--- src/rtl/hilo_sequencer_if.sv ---
// Handshake bundle between Control, the Mult/Div units and the HI/LO sequencer.
// Latency: none (wires only).
// Backpressure: req_ready/hilo_stall travel back to Control over this bundle.
// Ports: request side (req_valid, req_op, abort, hilo_rd), unit status (MultDone,
// DivDone, Div0), and sequencer outputs (start pulses, mux selects, HI/LO write
// enables, completion/exception pulses, stall).
interface hilo_sequencer_if;
   logic req_valid;
   logic req_op;
   logic abort;
   logic hilo_rd;
   logic MultDone;
   logic DivDone;
   logic Div0;
   logic req_ready;
   logic busy;
   logic MultCtrl;
   logic DivCtrl;
   logic HICtrl;
   logic LOCtrl;
   logic WriteHI;
   logic WriteLO;
   logic done;
   logic div0_exc;
   logic timeout_exc;
   logic hilo_stall;

   // Control / unit side
   modport master (
      output req_valid, req_op, abort, hilo_rd, MultDone, DivDone, Div0,
      input  req_ready, busy, MultCtrl, DivCtrl, HICtrl, LOCtrl,
      input  WriteHI, WriteLO, done, div0_exc, timeout_exc, hilo_stall
   );

   // Sequencer side
   modport slave (
      input  req_valid, req_op, abort, hilo_rd, MultDone, DivDone, Div0,
      output req_ready, busy, MultCtrl, DivCtrl, HICtrl, LOCtrl,
      output WriteHI, WriteLO, done, div0_exc, timeout_exc, hilo_stall
   );
endinterface

--- src/rtl/hilo_sequencer.sv ---
// Sequences one MULT/DIV: launch unit, wait for done, commit HI/LO; div0/timeout pulses.
// Latency: accept c0, start pulse c1, WAIT from c2, commit the cycle after the done flag.
// Backpressure: req_ready only in IDLE; hilo_stall = hilo_rd & busy (combinational).
// Ports: clock, reset (sync, active-high), bus (hilo_sequencer_if.slave) carrying the
// request, unit status, start pulses, mux selects, write enables and exception pulses.
module hilo_sequencer #(
   parameter int TIMEOUT_CYCLES = 40
) (
   input logic        clock,
   input logic        reset,
   hilo_sequencer_if.slave bus
);

   localparam int CW = $clog2(TIMEOUT_CYCLES + 1);
   localparam logic [CW-1:0] CNT_LAST = CW'(TIMEOUT_CYCLES - 1);

   localparam logic [2:0] S_IDLE   = 3'd0;
   localparam logic [2:0] S_LAUNCH = 3'd1;
   localparam logic [2:0] S_WAIT   = 3'd2;
   localparam logic [2:0] S_COMMIT = 3'd3;
   localparam logic [2:0] S_ERR    = 3'd4;

   logic [2:0]    state;
   logic [2:0]    state_nxt;
   logic          op;        // latched request: 0=MULT, 1=DIV
   logic          mux_sel;   // HI/LO mux select, holds until the next accept
   logic          err_div0;  // distinguishes the two ERR causes
   logic [CW-1:0] cnt;
   logic          sel_done;

   // Only the launched unit's done flag counts.
   assign sel_done = op ? bus.DivDone : bus.MultDone;

   always_comb begin
      state_nxt = state;
      case (state)
         S_IDLE:   if (bus.req_valid) state_nxt = S_LAUNCH;
         // The start pulse is already out; abort only skips the wait.
         S_LAUNCH: state_nxt = bus.abort ? S_IDLE : S_WAIT;
         S_WAIT: begin
            if (bus.abort)               state_nxt = S_IDLE;
            else if (op && bus.Div0)     state_nxt = S_ERR;
            else if (sel_done)           state_nxt = S_COMMIT;
            else if (cnt == CNT_LAST)    state_nxt = S_ERR;
            else                         state_nxt = S_WAIT;
         end
         S_COMMIT: state_nxt = S_IDLE;
         S_ERR:    state_nxt = S_IDLE;
         default:  state_nxt = S_IDLE;
      endcase
   end

   always_ff @(posedge clock) begin
      if (reset) begin
         state    <= S_IDLE;
         op       <= 1'b0;
         mux_sel  <= 1'b0;
         err_div0 <= 1'b0;
         cnt      <= '0;
      end else begin
         state <= state_nxt;
         if (state == S_IDLE && bus.req_valid) begin
            op      <= bus.req_op;
            mux_sel <= ~bus.req_op;
         end
         if (state == S_LAUNCH)
            cnt <= '0;
         else if (state == S_WAIT)
            cnt <= cnt + CW'(1);
         // Div0 outranks both done and timeout, so sampling it every WAIT
         // cycle leaves the right cause latched whenever ERR is entered.
         if (state == S_WAIT)
            err_div0 <= op & bus.Div0;
      end
   end

   // Moore outputs
   assign bus.req_ready   = (state == S_IDLE);
   assign bus.busy        = (state == S_LAUNCH) || (state == S_WAIT) ||
                            (state == S_COMMIT) || (state == S_ERR);
   assign bus.MultCtrl    = (state == S_LAUNCH) && !op;
   assign bus.DivCtrl     = (state == S_LAUNCH) &&  op;
   // Reset clears the select so every output is low out of reset; from the
   // first accept onward it equals ~op.
   assign bus.HICtrl      = mux_sel;
   assign bus.LOCtrl      = mux_sel;
   assign bus.WriteHI     = (state == S_COMMIT);
   assign bus.WriteLO     = (state == S_COMMIT);
   assign bus.done        = (state == S_COMMIT);
   assign bus.div0_exc    = (state == S_ERR) &&  err_div0;
   assign bus.timeout_exc = (state == S_ERR) && !err_div0;
   assign bus.hilo_stall  = bus.hilo_rd && bus.busy;

endmodule

--- src/flat_wrapper.sv ---
// flat-port wrapper written by rule: the top's interface ports become plain ports
module hilo_sequencer_flat 
#(
   parameter int TIMEOUT_CYCLES = 40
)
  (clock, reset, bus_req_valid, bus_req_op, bus_abort, bus_hilo_rd, bus_MultDone, bus_DivDone, bus_Div0, bus_req_ready, bus_busy, bus_MultCtrl, bus_DivCtrl, bus_HICtrl, bus_LOCtrl, bus_WriteHI, bus_WriteLO, bus_done, bus_div0_exc, bus_timeout_exc, bus_hilo_stall);
  hilo_sequencer_if bus_i ();
  input logic clock;
  input logic reset;
  input wire logic [$bits(bus_i.req_valid)-1:0] bus_req_valid;
  input wire logic [$bits(bus_i.req_op)-1:0] bus_req_op;
  input wire logic [$bits(bus_i.abort)-1:0] bus_abort;
  input wire logic [$bits(bus_i.hilo_rd)-1:0] bus_hilo_rd;
  input wire logic [$bits(bus_i.MultDone)-1:0] bus_MultDone;
  input wire logic [$bits(bus_i.DivDone)-1:0] bus_DivDone;
  input wire logic [$bits(bus_i.Div0)-1:0] bus_Div0;
  output wire logic [$bits(bus_i.req_ready)-1:0] bus_req_ready;
  output wire logic [$bits(bus_i.busy)-1:0] bus_busy;
  output wire logic [$bits(bus_i.MultCtrl)-1:0] bus_MultCtrl;
  output wire logic [$bits(bus_i.DivCtrl)-1:0] bus_DivCtrl;
  output wire logic [$bits(bus_i.HICtrl)-1:0] bus_HICtrl;
  output wire logic [$bits(bus_i.LOCtrl)-1:0] bus_LOCtrl;
  output wire logic [$bits(bus_i.WriteHI)-1:0] bus_WriteHI;
  output wire logic [$bits(bus_i.WriteLO)-1:0] bus_WriteLO;
  output wire logic [$bits(bus_i.done)-1:0] bus_done;
  output wire logic [$bits(bus_i.div0_exc)-1:0] bus_div0_exc;
  output wire logic [$bits(bus_i.timeout_exc)-1:0] bus_timeout_exc;
  output wire logic [$bits(bus_i.hilo_stall)-1:0] bus_hilo_stall;
  assign bus_i.req_valid = bus_req_valid;
  assign bus_i.req_op = bus_req_op;
  assign bus_i.abort = bus_abort;
  assign bus_i.hilo_rd = bus_hilo_rd;
  assign bus_i.MultDone = bus_MultDone;
  assign bus_i.DivDone = bus_DivDone;
  assign bus_i.Div0 = bus_Div0;
  assign bus_req_ready = bus_i.req_ready;
  assign bus_busy = bus_i.busy;
  assign bus_MultCtrl = bus_i.MultCtrl;
  assign bus_DivCtrl = bus_i.DivCtrl;
  assign bus_HICtrl = bus_i.HICtrl;
  assign bus_LOCtrl = bus_i.LOCtrl;
  assign bus_WriteHI = bus_i.WriteHI;
  assign bus_WriteLO = bus_i.WriteLO;
  assign bus_done = bus_i.done;
  assign bus_div0_exc = bus_i.div0_exc;
  assign bus_timeout_exc = bus_i.timeout_exc;
  assign bus_hilo_stall = bus_i.hilo_stall;
  hilo_sequencer #(.TIMEOUT_CYCLES(TIMEOUT_CYCLES)) u_core (.clock(clock), .reset(reset), .bus(bus_i));
endmodule
--- config.mk ---
export PLATFORM = asap7
export DESIGN_NAME = hilo_sequencer_flat
export DESIGN_NICKNAME = d
export VERILOG_FILES = /design/src/rtl/hilo_sequencer_if.sv /design/src/rtl/hilo_sequencer.sv /design/src/flat_wrapper.sv
export SDC_FILE = /design/constraint.sdc
export NUM_CORES = 1
export LEC_CHECK = 0
export ABC_AREA = 1
export BUFFER_PORTS_ARGS = -buffer_cell BUFx2_ASAP7_75t_R
export CORE_ASPECT_RATIO = 1.2
export CORE_MARGIN = 2
export CORE_UTILIZATION = 55
export CORNER = TC
export CTS_CLUSTER_SIZE = 40
export DETAILED_ROUTE_END_ITERATION = 8
export PLACE_DENSITY = 0.82
export SLEW_MARGIN = 5
export SYNTH_ARGS = -nofsm -noshare
export SYNTH_HDL_FRONTEND = slang
export SYNTH_SLANG_ARGS = --single-unit
--- constraint.sdc ---
# times in ps, capacitances in fF
create_clock -name clock -period 280 [get_ports clock]
set_input_delay 14 -clock clock [delete_from_list [all_inputs] [get_ports clock]]
set_output_delay 14 -clock clock [all_outputs]
set_load 1 [all_outputs]
==> flow_metrics.py, run 1 <==
metrics = {
    "run_status": {
        "status": "finished clean",
    },
    "cts": {
        "clk_pin_slew_ps": 22,
        "htreeDepth": 1,
        "cts_inserted_buffers": 3,
        "cts_resized": 0,
        "clk_path_buf_depth": 2,
        "cts_tree": "done",
        "clkLatencyLatePin_ps": 41,
        "clock_sinks": 12,
        "cts-root-buf": "BUFx2",
    },
    "floorplan": {
        "die_h_um": 8.968,
        "die_area_um2": 73.00,
        "die_w_um": 8.140,
        "coreArea_um2": 18.59,
        "start_util_pct": 60.86,
        "row_count": 17,
        "io_pins": 21,
    },
    "critical_path": {
        "startpoint_type": "flip-flop",
        "required_ps": 266,
        "ff2ff_setup_slack_ps": 67,
        "slowest_delay_ps": 73,
        "path_buf_inv": 3,
        "cpMaxStageDelayCell": "DFFHQNx1",
        "worstPathCellList": "INVx1, AND3x1, INVx1, NAND2x2, AND2x2, BUFx2",
        "worst_setup_path_end_kind": "primary output",
        "criticalPathCategory": "reg2out",
        "critPathTopFamily": "flip-flops",
        "crit_path_max_fanout": 4,
        "cp.arrival_ps": 249,
        "cp_common_cell": "INVx1",
    },
    "placed_design": {
        "place.gp.congestion": 0.5171,
        "io_buffers": 20,
        "dp_hpwl_um": 178.4,
    },
    "pwr": {
        "p_clk_share_pct": 25.0,
        "power_density_nw_per_um2": 7822,
        "p_leak_nw": 11.30,
        "combPwrFrac_pct": 22.9,
        "swShare_pct": 30.00,
        "sequentialPowerShare_pct": 52.0,
        "p_int_mw": 0.07535,
        "ir_drop_uv": 2451,
        "power.switching_mw": 0.03230,
    },
    "timing": {
        "hold_viol_final": 0,
        "min_period_ps": 262.9,
        "max_freq_mhz": 3804,
        "finalCritPeriodShare_pct": 93.90,
        "hold_slack_ps": 0.3811,
        "setup_tns_ps": 0,
        "setup_viol": 0,
        "slew_headroom_pct": 78.71,
        "rsz0062_at_grt": "no",
        "fin_skew_ps": 2.928,
        "worst_pin_slew_ps": 68.14,
        "slew_viol_final": 0,
    },
    "yosys": {
        "yosysMostFrequentCell": "INVx1",
        "syn-num-nets": 101,
        "syn_area_um2": 11.31,
        "synth.area.top_cells": "DFFHQNx1 (31%), NAND2x1 (9.3%), NAND2x2 (6.4%)",
        "synth_seq_cells": 12,
        "ys.flop_type": "DFFHQNx1",
        "ys_warn_count": 1,
        "synth_seq_area_share_pct": 30.93,
        "async_reset_ff_share_pct": 0,
        "yosys.area.top_type": "DFFHQNx1",
        "synthTopCellsByCount": "INVx1 (14), DFFHQNx1 (12), NAND2x1 (12)",
        "yosysTopAreaCellShare_pct": 30.93,
        "synth_cell_types": 27,
        "synth.avg_cell_area_um2": 0.1230,
        "syn-instance-count": 92,
    },
    "route": {
        "vias": 769,
        "first_pass_iters": 2,
        "vias_per_cell": 5.231,
        "ant_nets": 0,
        "wl_m3_um": 96,
        "drt_iter0_markers": 10,
        "wirelength_um": 201,
        "drt-wirelength-per-cell_um": 1.367,
        "route.m4.wl_um": 18,
        "route.detailed.drc": 0,
        "m2Wirelength_um": 76,
    },
    "finish": {
        "syn_to_final_growth_pct": 21.65,
        "utilization_pct": 74.04,
        "nets": 124,
        "num_antenna_cells": 0,
        "drive_above_1_share_pct": 42.48,
    },
    "global_routing": {
        "grt_pass1_wl_um": 338,
        "grt_pass1_vias": 784,
        "grt_max_degree": 8,
        "grtUsageTotal_pct": 3.647,
        "grt-ovfl-total": 0,
    },
    "flow_run": {
        "drv_cap": 0,
    },
    "min_path": {
        "hp-class": "in2reg",
    },
}
metal layers:
metal  vias to the layer above  global-route usage [%]  share of wire, %
M3                          35                   7.419                48
M2                         393                   6.673                38
M6                           0                       0                 0
M7                           -                       0                 0
M1                         329                       -                 -
M4                          12                   1.893               9.0
M5                           0                   1.836               4.0
placed cells by master (no fill, tap or decap), types with 2 or more instances in the layout:
cell / Yosys / layout
BUFx2: 3 / 25
INVx1: 14 / 14
NAND2x1: 12 / 12
DFFHQNx1: 12 / 12
NOR2x1: 6 / 6
NAND2x2: 5 / 5
AOI21x1: 5 / 5
AND3x1: 4 / 4
AND2x2: 4 / 4
NOR2x2: 3 / 3
NOR3x1: 3 / 3
AND3x2: 3 / 3
OAI21x1: 2 / 2
NAND3x1: 2 / 2
OR3x1: 2 / 2
cell type report:
cell class | count | area [um^2]
fillers | 122 | 4.826
inverters | 16 | 0.7436
repair buffers | 22 | 1.604
multi-input cells | 60 | 6.707
well taps | 34 | 0.9914
clock buffers | 3 | 0.2187
flip-flops and latches | 12 | 3.499
power groups by stage:
stage / sequential (mW) / combinational, mW / clock (mW)
CTS: 0.0561 / 0.0248 / 0.0267
detailed placement: 0.0581 / 0.0244 / 0
finish: 0.0560 / 0.0247 / 0.0269
global placement: 0.0580 / 0.0241 / 0
global route: 0.0561 / 0.0261 / 0.0294
floorplan: 0.0570 / 0.0195 / 0
cell families after synthesis:
logic type,after synthesis,synth area share (%)
flops,12,30.93
compound gates,12,12.37
simple gates,48,46.91
buf+inv,20,9.794
final timing paths:
path | from | endpoint | cells after the start
worst max-delay path | u_core.state[2] | bus_hilo_stall | 6
worst min register to register | u_core.bus.HICtrl | u_core.bus.HICtrl | 1
worst min-delay path | bus_abort | u_core.state[1] | 3
worst max register to register | u_core.state[0] | u_core.cnt[4] | 5
registers in the layout (all words and copies together) (netlist names):
| register | cells |
|---|---|
| u_core.op | 1 |
| u_core.state | 3 |
| u_core.err_div0 | 1 |
| u_core.bus.HICtrl | 1 |
| u_core.cnt | 6 |
stage by stage:
stage / worst slack [ps] / cells / area (um^2) / total power [mW]
global placement: 68.08 / 142 / 13.40 / 0.08212
global route: 5.336 / 147 / 13.76 / 0.1115
CTS: 16.75 / 146 / 13.69 / 0.1076
finish: 17.09 / 147 / 13.76 / 0.1077
floorplan: 87.02 / 92 / 11.31 / 0.07646
detailed placement: 64.10 / 142 / 13.40 / 0.08256
repair_timing:
action,in CTS,in global routing
setup buffers,0,0
hold buffers,1,1
hold endpoints to repair,3,1
worst register-to-register path: stages (launching register included):
cell and delay [ps]:
DFFHQNx1 79, NAND2x2 35, NOR2x2 28, NAND3x2 26, NOR2x1 20, NOR2x2 13
Note: power is estimated with default switching activity, not from simulation.
==> run 2, diff against run 1 <==
--- a/config.mk
+++ b/config.mk
@@ -9,11 +9,11 @@
 export BUFFER_PORTS_ARGS = -buffer_cell BUFx2_ASAP7_75t_R
 export CORE_ASPECT_RATIO = 1.2
 export CORE_MARGIN = 2
-export CORE_UTILIZATION = 55
+export CORE_UTILIZATION = 57
 export CORNER = TC
 export CTS_CLUSTER_SIZE = 40
 export DETAILED_ROUTE_END_ITERATION = 8
-export PLACE_DENSITY = 0.82
+export PLACE_DENSITY = 0.85
 export SLEW_MARGIN = 5
 export SYNTH_ARGS = -nofsm -noshare
 export SYNTH_HDL_FRONTEND = slang
==> flow_metrics.py, run 2 (synthesis gave the netlist of run 1 again) <==
metrics = {
    "run_status": {
        "status": "finished clean",
    },
    "timing": {
        "hold_viol_final": 0,
        "max_freq_mhz": 3784,
        "slew_viol_final": 0,
        "setup_tns_ps": 0,
        "min_period_ps": 264.3,
        "slew_headroom_pct": 78.61,
        "fin_skew_ps": 3.072,
        "finalCritPeriodShare_pct": 94.38,
        "rsz0062_at_grt": "no",
        "worst_pin_slew_ps": 68.45,
        "setup_viol": 0,
    },
    "finish": {
        "utilization_pct": 76.07,
        "syn_to_final_growth_pct": 23.33,
        "top_regs": "u_core.cnt x6, u_core.state x3",
        "largest_register_ffs": 6,
        "largest-register": "u_core.cnt",
        "num_antenna_cells": 0,
        "final_common_cell": "BUFx2",
        "most-common-layout-cells": "BUFx2 (26), INVx1 (14), NAND2x1 (12), DFFHQNx1 (12), NOR2x1 (6)",
        "drive_above_1_share_pct": 43.48,
        "nets": 125,
    },
    "cts": {
        "cts-root-buf": "BUFx2",
        "cts_tree": "done",
        "clock_sinks": 12,
        "cts_resized": 0,
        "clkLatencyLatePin_ps": 42,
        "holdBufCountCts": 2,
        "clk_path_buf_depth": 2,
        "clk_pin_slew_ps": 23,
        "post-cts-setup-buffers": 0,
        "cts_inserted_buffers": 3,
        "htreeDepth": 1,
    },
    "placed_design": {
        "dp_hpwl_um": 181.8,
        "io_buffers": 20,
        "place.gp.congestion": 0.5189,
    },
    "route": {
        "vias": 766,
        "drt_iter0_markers": 7,
        "route.m4.wl_um": 21,
        "wl_m3_um": 105,
        "first_pass_iters": 3,
        "ant_nets": 0,
        "wirelength_um": 209,
        "m2Wirelength_um": 75,
        "drt-wirelength-per-cell_um": 1.403,
        "vias_per_cell": 5.141,
        "route.detailed.drc": 0,
    },
    "pwr": {
        "sequentialPowerShare_pct": 48.0,
        "combPwrFrac_pct": 21.4,
        "p_clk_share_pct": 30.6,
        "power_density_nw_per_um2": 8349,
        "p_int_mw": 0.08182,
        "ir_drop_uv": 2197,
        "power.switching_mw": 0.03466,
        "p_leak_nw": 11.51,
        "swShare_pct": 29.76,
    },
    "floorplan": {
        "die_w_um": 8.067,
        "row_count": 17,
        "start_util_pct": 61.68,
        "coreArea_um2": 18.34,
        "io_pins": 21,
        "die_h_um": 8.880,
        "die_area_um2": 71.64,
    },
    "flow_run": {
        "drv_cap": 0,
    },
    "min_path": {
        "whs_path_depth": 3,
        "holdPathEnd": "u_core.state[1]",
        "hp-class": "in2reg",
        "hp-start": "reset",
    },
    "global_routing": {
        "grt_pass1_wl_um": 347,
        "grt-ovfl-total": 0,
        "grt_pass1_vias": 792,
        "grt_max_degree": 8,
        "grtUsageTotal_pct": 3.871,
    },
    "critical_path": {
        "reg2reg_depth": 5,
        "startpoint_type": "flip-flop",
        "required_ps": 266,
        "cp.arrival_ps": 250,
        "worst_setup_path_end_kind": "primary output",
        "criticalPathCategory": "reg2out",
        "reg2reg_from": "u_core.state[0]",
        "crit_path_max_fanout": 4,
        "r2r_end": "u_core.cnt[4]",
        "ff2ff_setup_slack_ps": 68,
    },
}
==> run 2: changes by cell type in the layout (fill, tap and decap cells not counted) <==
cell    change
BUFx2       +1
BUFx4f      +1
==> run 2: area by class of cell <==
type	count	area [um^2]
flip-flops and latches	12	3.499
clock buffers	4	0.3353
multi-input cells	60	6.707
repair buffers	23	1.677
fillers	118	4.389
inverters	16	0.7436
well taps	34	0.9914
==> run 2: how the worst max path moves through the flow <==
stage | end | from | cells after the start | slack [ps]
floorplan | u_core.cnt[4] | u_core.state[2] | 5 | 87
global placement | u_core.cnt[4] | u_core.state[0] | 5 | 68
detailed placement | u_core.cnt[4] | u_core.state[0] | 5 | 65
CTS | bus_hilo_stall | u_core.state[2] | 6 | 15
global route | bus_hilo_stall | u_core.state[2] | 6 | 4
finish | bus_hilo_stall | u_core.state[2] | 6 | 16
==> run 2: metrics by stage <==
step	std cells	worst slack (ps)	power, mW	area, um^2	hold slack (ps)
floorplan	92	87.02	0.07646	11.31	8.709
global placement	142	68.17	0.08206	13.40	33.25
detailed placement	142	65.03	0.08254	13.40	33.83
CTS	148	15.18	0.1169	13.88	0.03283
global route	149	3.984	0.1202	13.95	1.249
finish	149	15.75	0.1165	13.95	1.356
==> run 2: critical path: stages, from the launching register on <==
cell	delay, ps
DFFHQNx1	73
INVx1	30
AND3x1	34
INVx1	19
NAND2x2	14
AND2x2	20
BUFx2	18
==> run 2: power by group through the flow <==
| stage | sequential (mW) | clock (mW) | combinational (mW) |
|---|---|---|---|
| floorplan | 0.0570 | 0 | 0.0195 |
| finish | 0.0559 | 0.0356 | 0.0250 |
| global route | 0.0560 | 0.0379 | 0.0263 |
| global placement | 0.0580 | 0 | 0.0240 |
| detailed placement | 0.0581 | 0 | 0.0244 |
| CTS | 0.0559 | 0.0359 | 0.0250 |
==> run 2: metal layers <==
metal	global-route usage, %	up-vias	part of all wire, %
M1	-	332	-
M2	6.605	391	36
M3	8.073	32	50
M4	2.636	11	10
M5	1.574	0	2.9
M6	0	0	0
M7	0	-	0
==> run 3, diff against run 2 <==
--- a/config.mk
+++ b/config.mk
@@ -13,6 +13,7 @@
 export CORNER = TC
 export CTS_CLUSTER_SIZE = 40
 export DETAILED_ROUTE_END_ITERATION = 8
+export GPL_TIMING_DRIVEN = 0
 export PLACE_DENSITY = 0.85
 export SLEW_MARGIN = 5
 export SYNTH_ARGS = -nofsm -noshare
==> constraint.sdc (replaced) <==
# times in ps, capacitances in fF
create_clock -name clock -period 343 [get_ports clock]
set_input_delay 17.15 -clock clock [delete_from_list [all_inputs] [get_ports clock]]
set_output_delay 17.15 -clock clock [all_outputs]
set_load 1 [all_outputs]
==> flow_metrics.py, run 3 (synthesis gave the netlist of run 1 again) <==
metrics = {
    "critical_path": {
        "required_ps": 326,
        "worst_setup_path_end_kind": "primary output",
        "cp.arrival_ps": 243,
        "crit_path_max_fanout": 4,
        "startpoint_type": "flip-flop",
        "criticalPathCategory": "reg2out",
    },
    "finish": {
        "final_common_cell": "BUFx2",
        "design_area_um2": 14.06,
        "top_regs": "u_core.cnt x6, u_core.state x3",
        "drive_above_1_share_pct": 43.97,
        "syn_to_final_growth_pct": 24.23,
        "num_antenna_cells": 0,
        "instances_no_fill": 150,
        "largest-register": "u_core.cnt",
        "nets": 127,
        "most-common-layout-cells": "BUFx2 (27), INVx1 (14), NAND2x1 (12), DFFHQNx1 (12), NOR2x1 (6)",
        "largest_register_ffs": 6,
    },
    "global_routing": {
        "grtUsageTotal_pct": 3.480,
        "grt_max_degree": 8,
        "grt-ovfl-total": 0,
        "grt_pass1_vias": 737,
        "grt_pass1_wl_um": 318,
    },
    "timing": {
        "rsz0062_at_grt": "no",
        "min_period_ps": 260.0,
        "max_freq_mhz": 3846,
        "setup_tns_ps": 0,
        "hold_viol_final": 0,
        "setup_viol": 0,
        "worst_pin_slew_ps": 61.48,
        "slew_headroom_pct": 80.79,
        "fin_skew_ps": 2.057,
        "finalCritPeriodShare_pct": 75.80,
        "slew_viol_final": 0,
    },
    "cts": {
        "cts_inserted_buffers": 3,
        "clk_path_buf_depth": 2,
        "cts_tree": "done",
        "htreeDepth": 1,
        "clock_sinks": 12,
        "clkLatencyLatePin_ps": 40,
        "clk_pin_slew_ps": 21,
        "post-cts-setup-buffers": 0,
        "cts-root-buf": "BUFx2",
        "cts_resized": 0,
    },
    "route": {
        "route.m4.wl_um": 18,
        "ant_nets": 0,
        "wirelength_um": 189,
        "wl_m3_um": 84,
        "route.detailed.drc": 0,
        "first_pass_iters": 3,
        "m2Wirelength_um": 76,
        "drt_iter0_markers": 13,
        "vias_per_cell": 5.107,
        "dr.max_layer_used": "M5",
        "vias": 766,
        "drt-wirelength-per-cell_um": 1.260,
    },
    "placed_design": {
        "place_area_um2": 13.76,
        "dp_hpwl_um": 167.2,
        "io_buffers": 20,
        "dp_cells": 146,
        "place.gp.congestion": 0.5215,
    },
    "floorplan": {
        "die_area_um2": 71.64,
        "io_pins": 21,
        "row_count": 17,
        "die_w_um": 8.067,
        "die_h_um": 8.880,
        "start_util_pct": 61.68,
        "coreArea_um2": 18.34,
    },
    "min_path": {
        "hp-class": "in2reg",
    },
    "run_status": {
        "status": "finished clean",
    },
    "pwr": {
        "ir_drop_uv": 1414,
        "power_density_nw_per_um2": 6311,
        "p_leak_nw": 11.85,
    },
    "flow_run": {
        "drv_cap": 0,
    },
}
## run 3: cell types whose count changed in the layout (fill, tap and decap cells not counted), sizes merged
cell / delta
BUF: +1
## run 3: area by class of cell
type | instances | area [um^2]
buffer | 4 | 0.3645
clock buffer | 3 | 0.2187
fill | 109 | 4.287
inverter | 16 | 0.7436
multi-input combinational | 60 | 6.707
sequential | 12 | 3.499
tap | 34 | 0.9914
timing repair buffer | 21 | 1.531
## run 3: repair_timing
item,in CTS,in global routing
hold endpoints to repair,3,0
setup endpoints to repair,0,0
hold buffers,1,0
## run 3: where the power goes
part	internal, mW	switching, mW	total [mW]
Clock	0.00904	0.0125	0.0216
Combinational	0.0101	0.0120	0.0221
Sequential	0.0434	0.00157	0.0450
Total	0.0626	0.0261	0.0887
## run 3: path summary, 6_finish.rpt
kind | start | endpoint | slack, ps | depth (start not counted)
worst max-delay path | u_core.state[2] | bus_hilo_stall | 83 | 6
worst min-delay path | bus_abort | u_core.state[1] | 3 | 3
worst max register to register | u_core.state[2] | u_core.cnt[4] | 138 | 5
worst min register to register | u_core.bus.HICtrl | u_core.bus.HICtrl | 59 | 1
## run 3: per-layer routing
metal	track usage (%)	vias to the layer above
M3	6.467	32
M1	-	335
M4	2.075	11
M5	1.808	0
M2	6.754	388
M6	0	0
M7	0	-
## run 3: metrics by stage
stage	total power, mW	util (%)	setup slack (ps)	hold slack, ps
after floorplan	0.06242	-	150.0	11.86
after global placement	0.06847	75.04	130.9	36.87
after detailed placement	0.06874	75.04	129.0	37.57
after CTS	0.08926	76.63	81.85	3.498
after global routing	0.09222	76.63	71.58	2.517
final	0.08870	76.63	83.01	3.334
## run 3: worst max-delay path: stages, from the launching register on
cell and delay (ps):
DFFHQNx1 71, INVx1 28, AND3x1 32, INVx1 18, NAND2x2 14, AND2x2 20
BUFx2 18
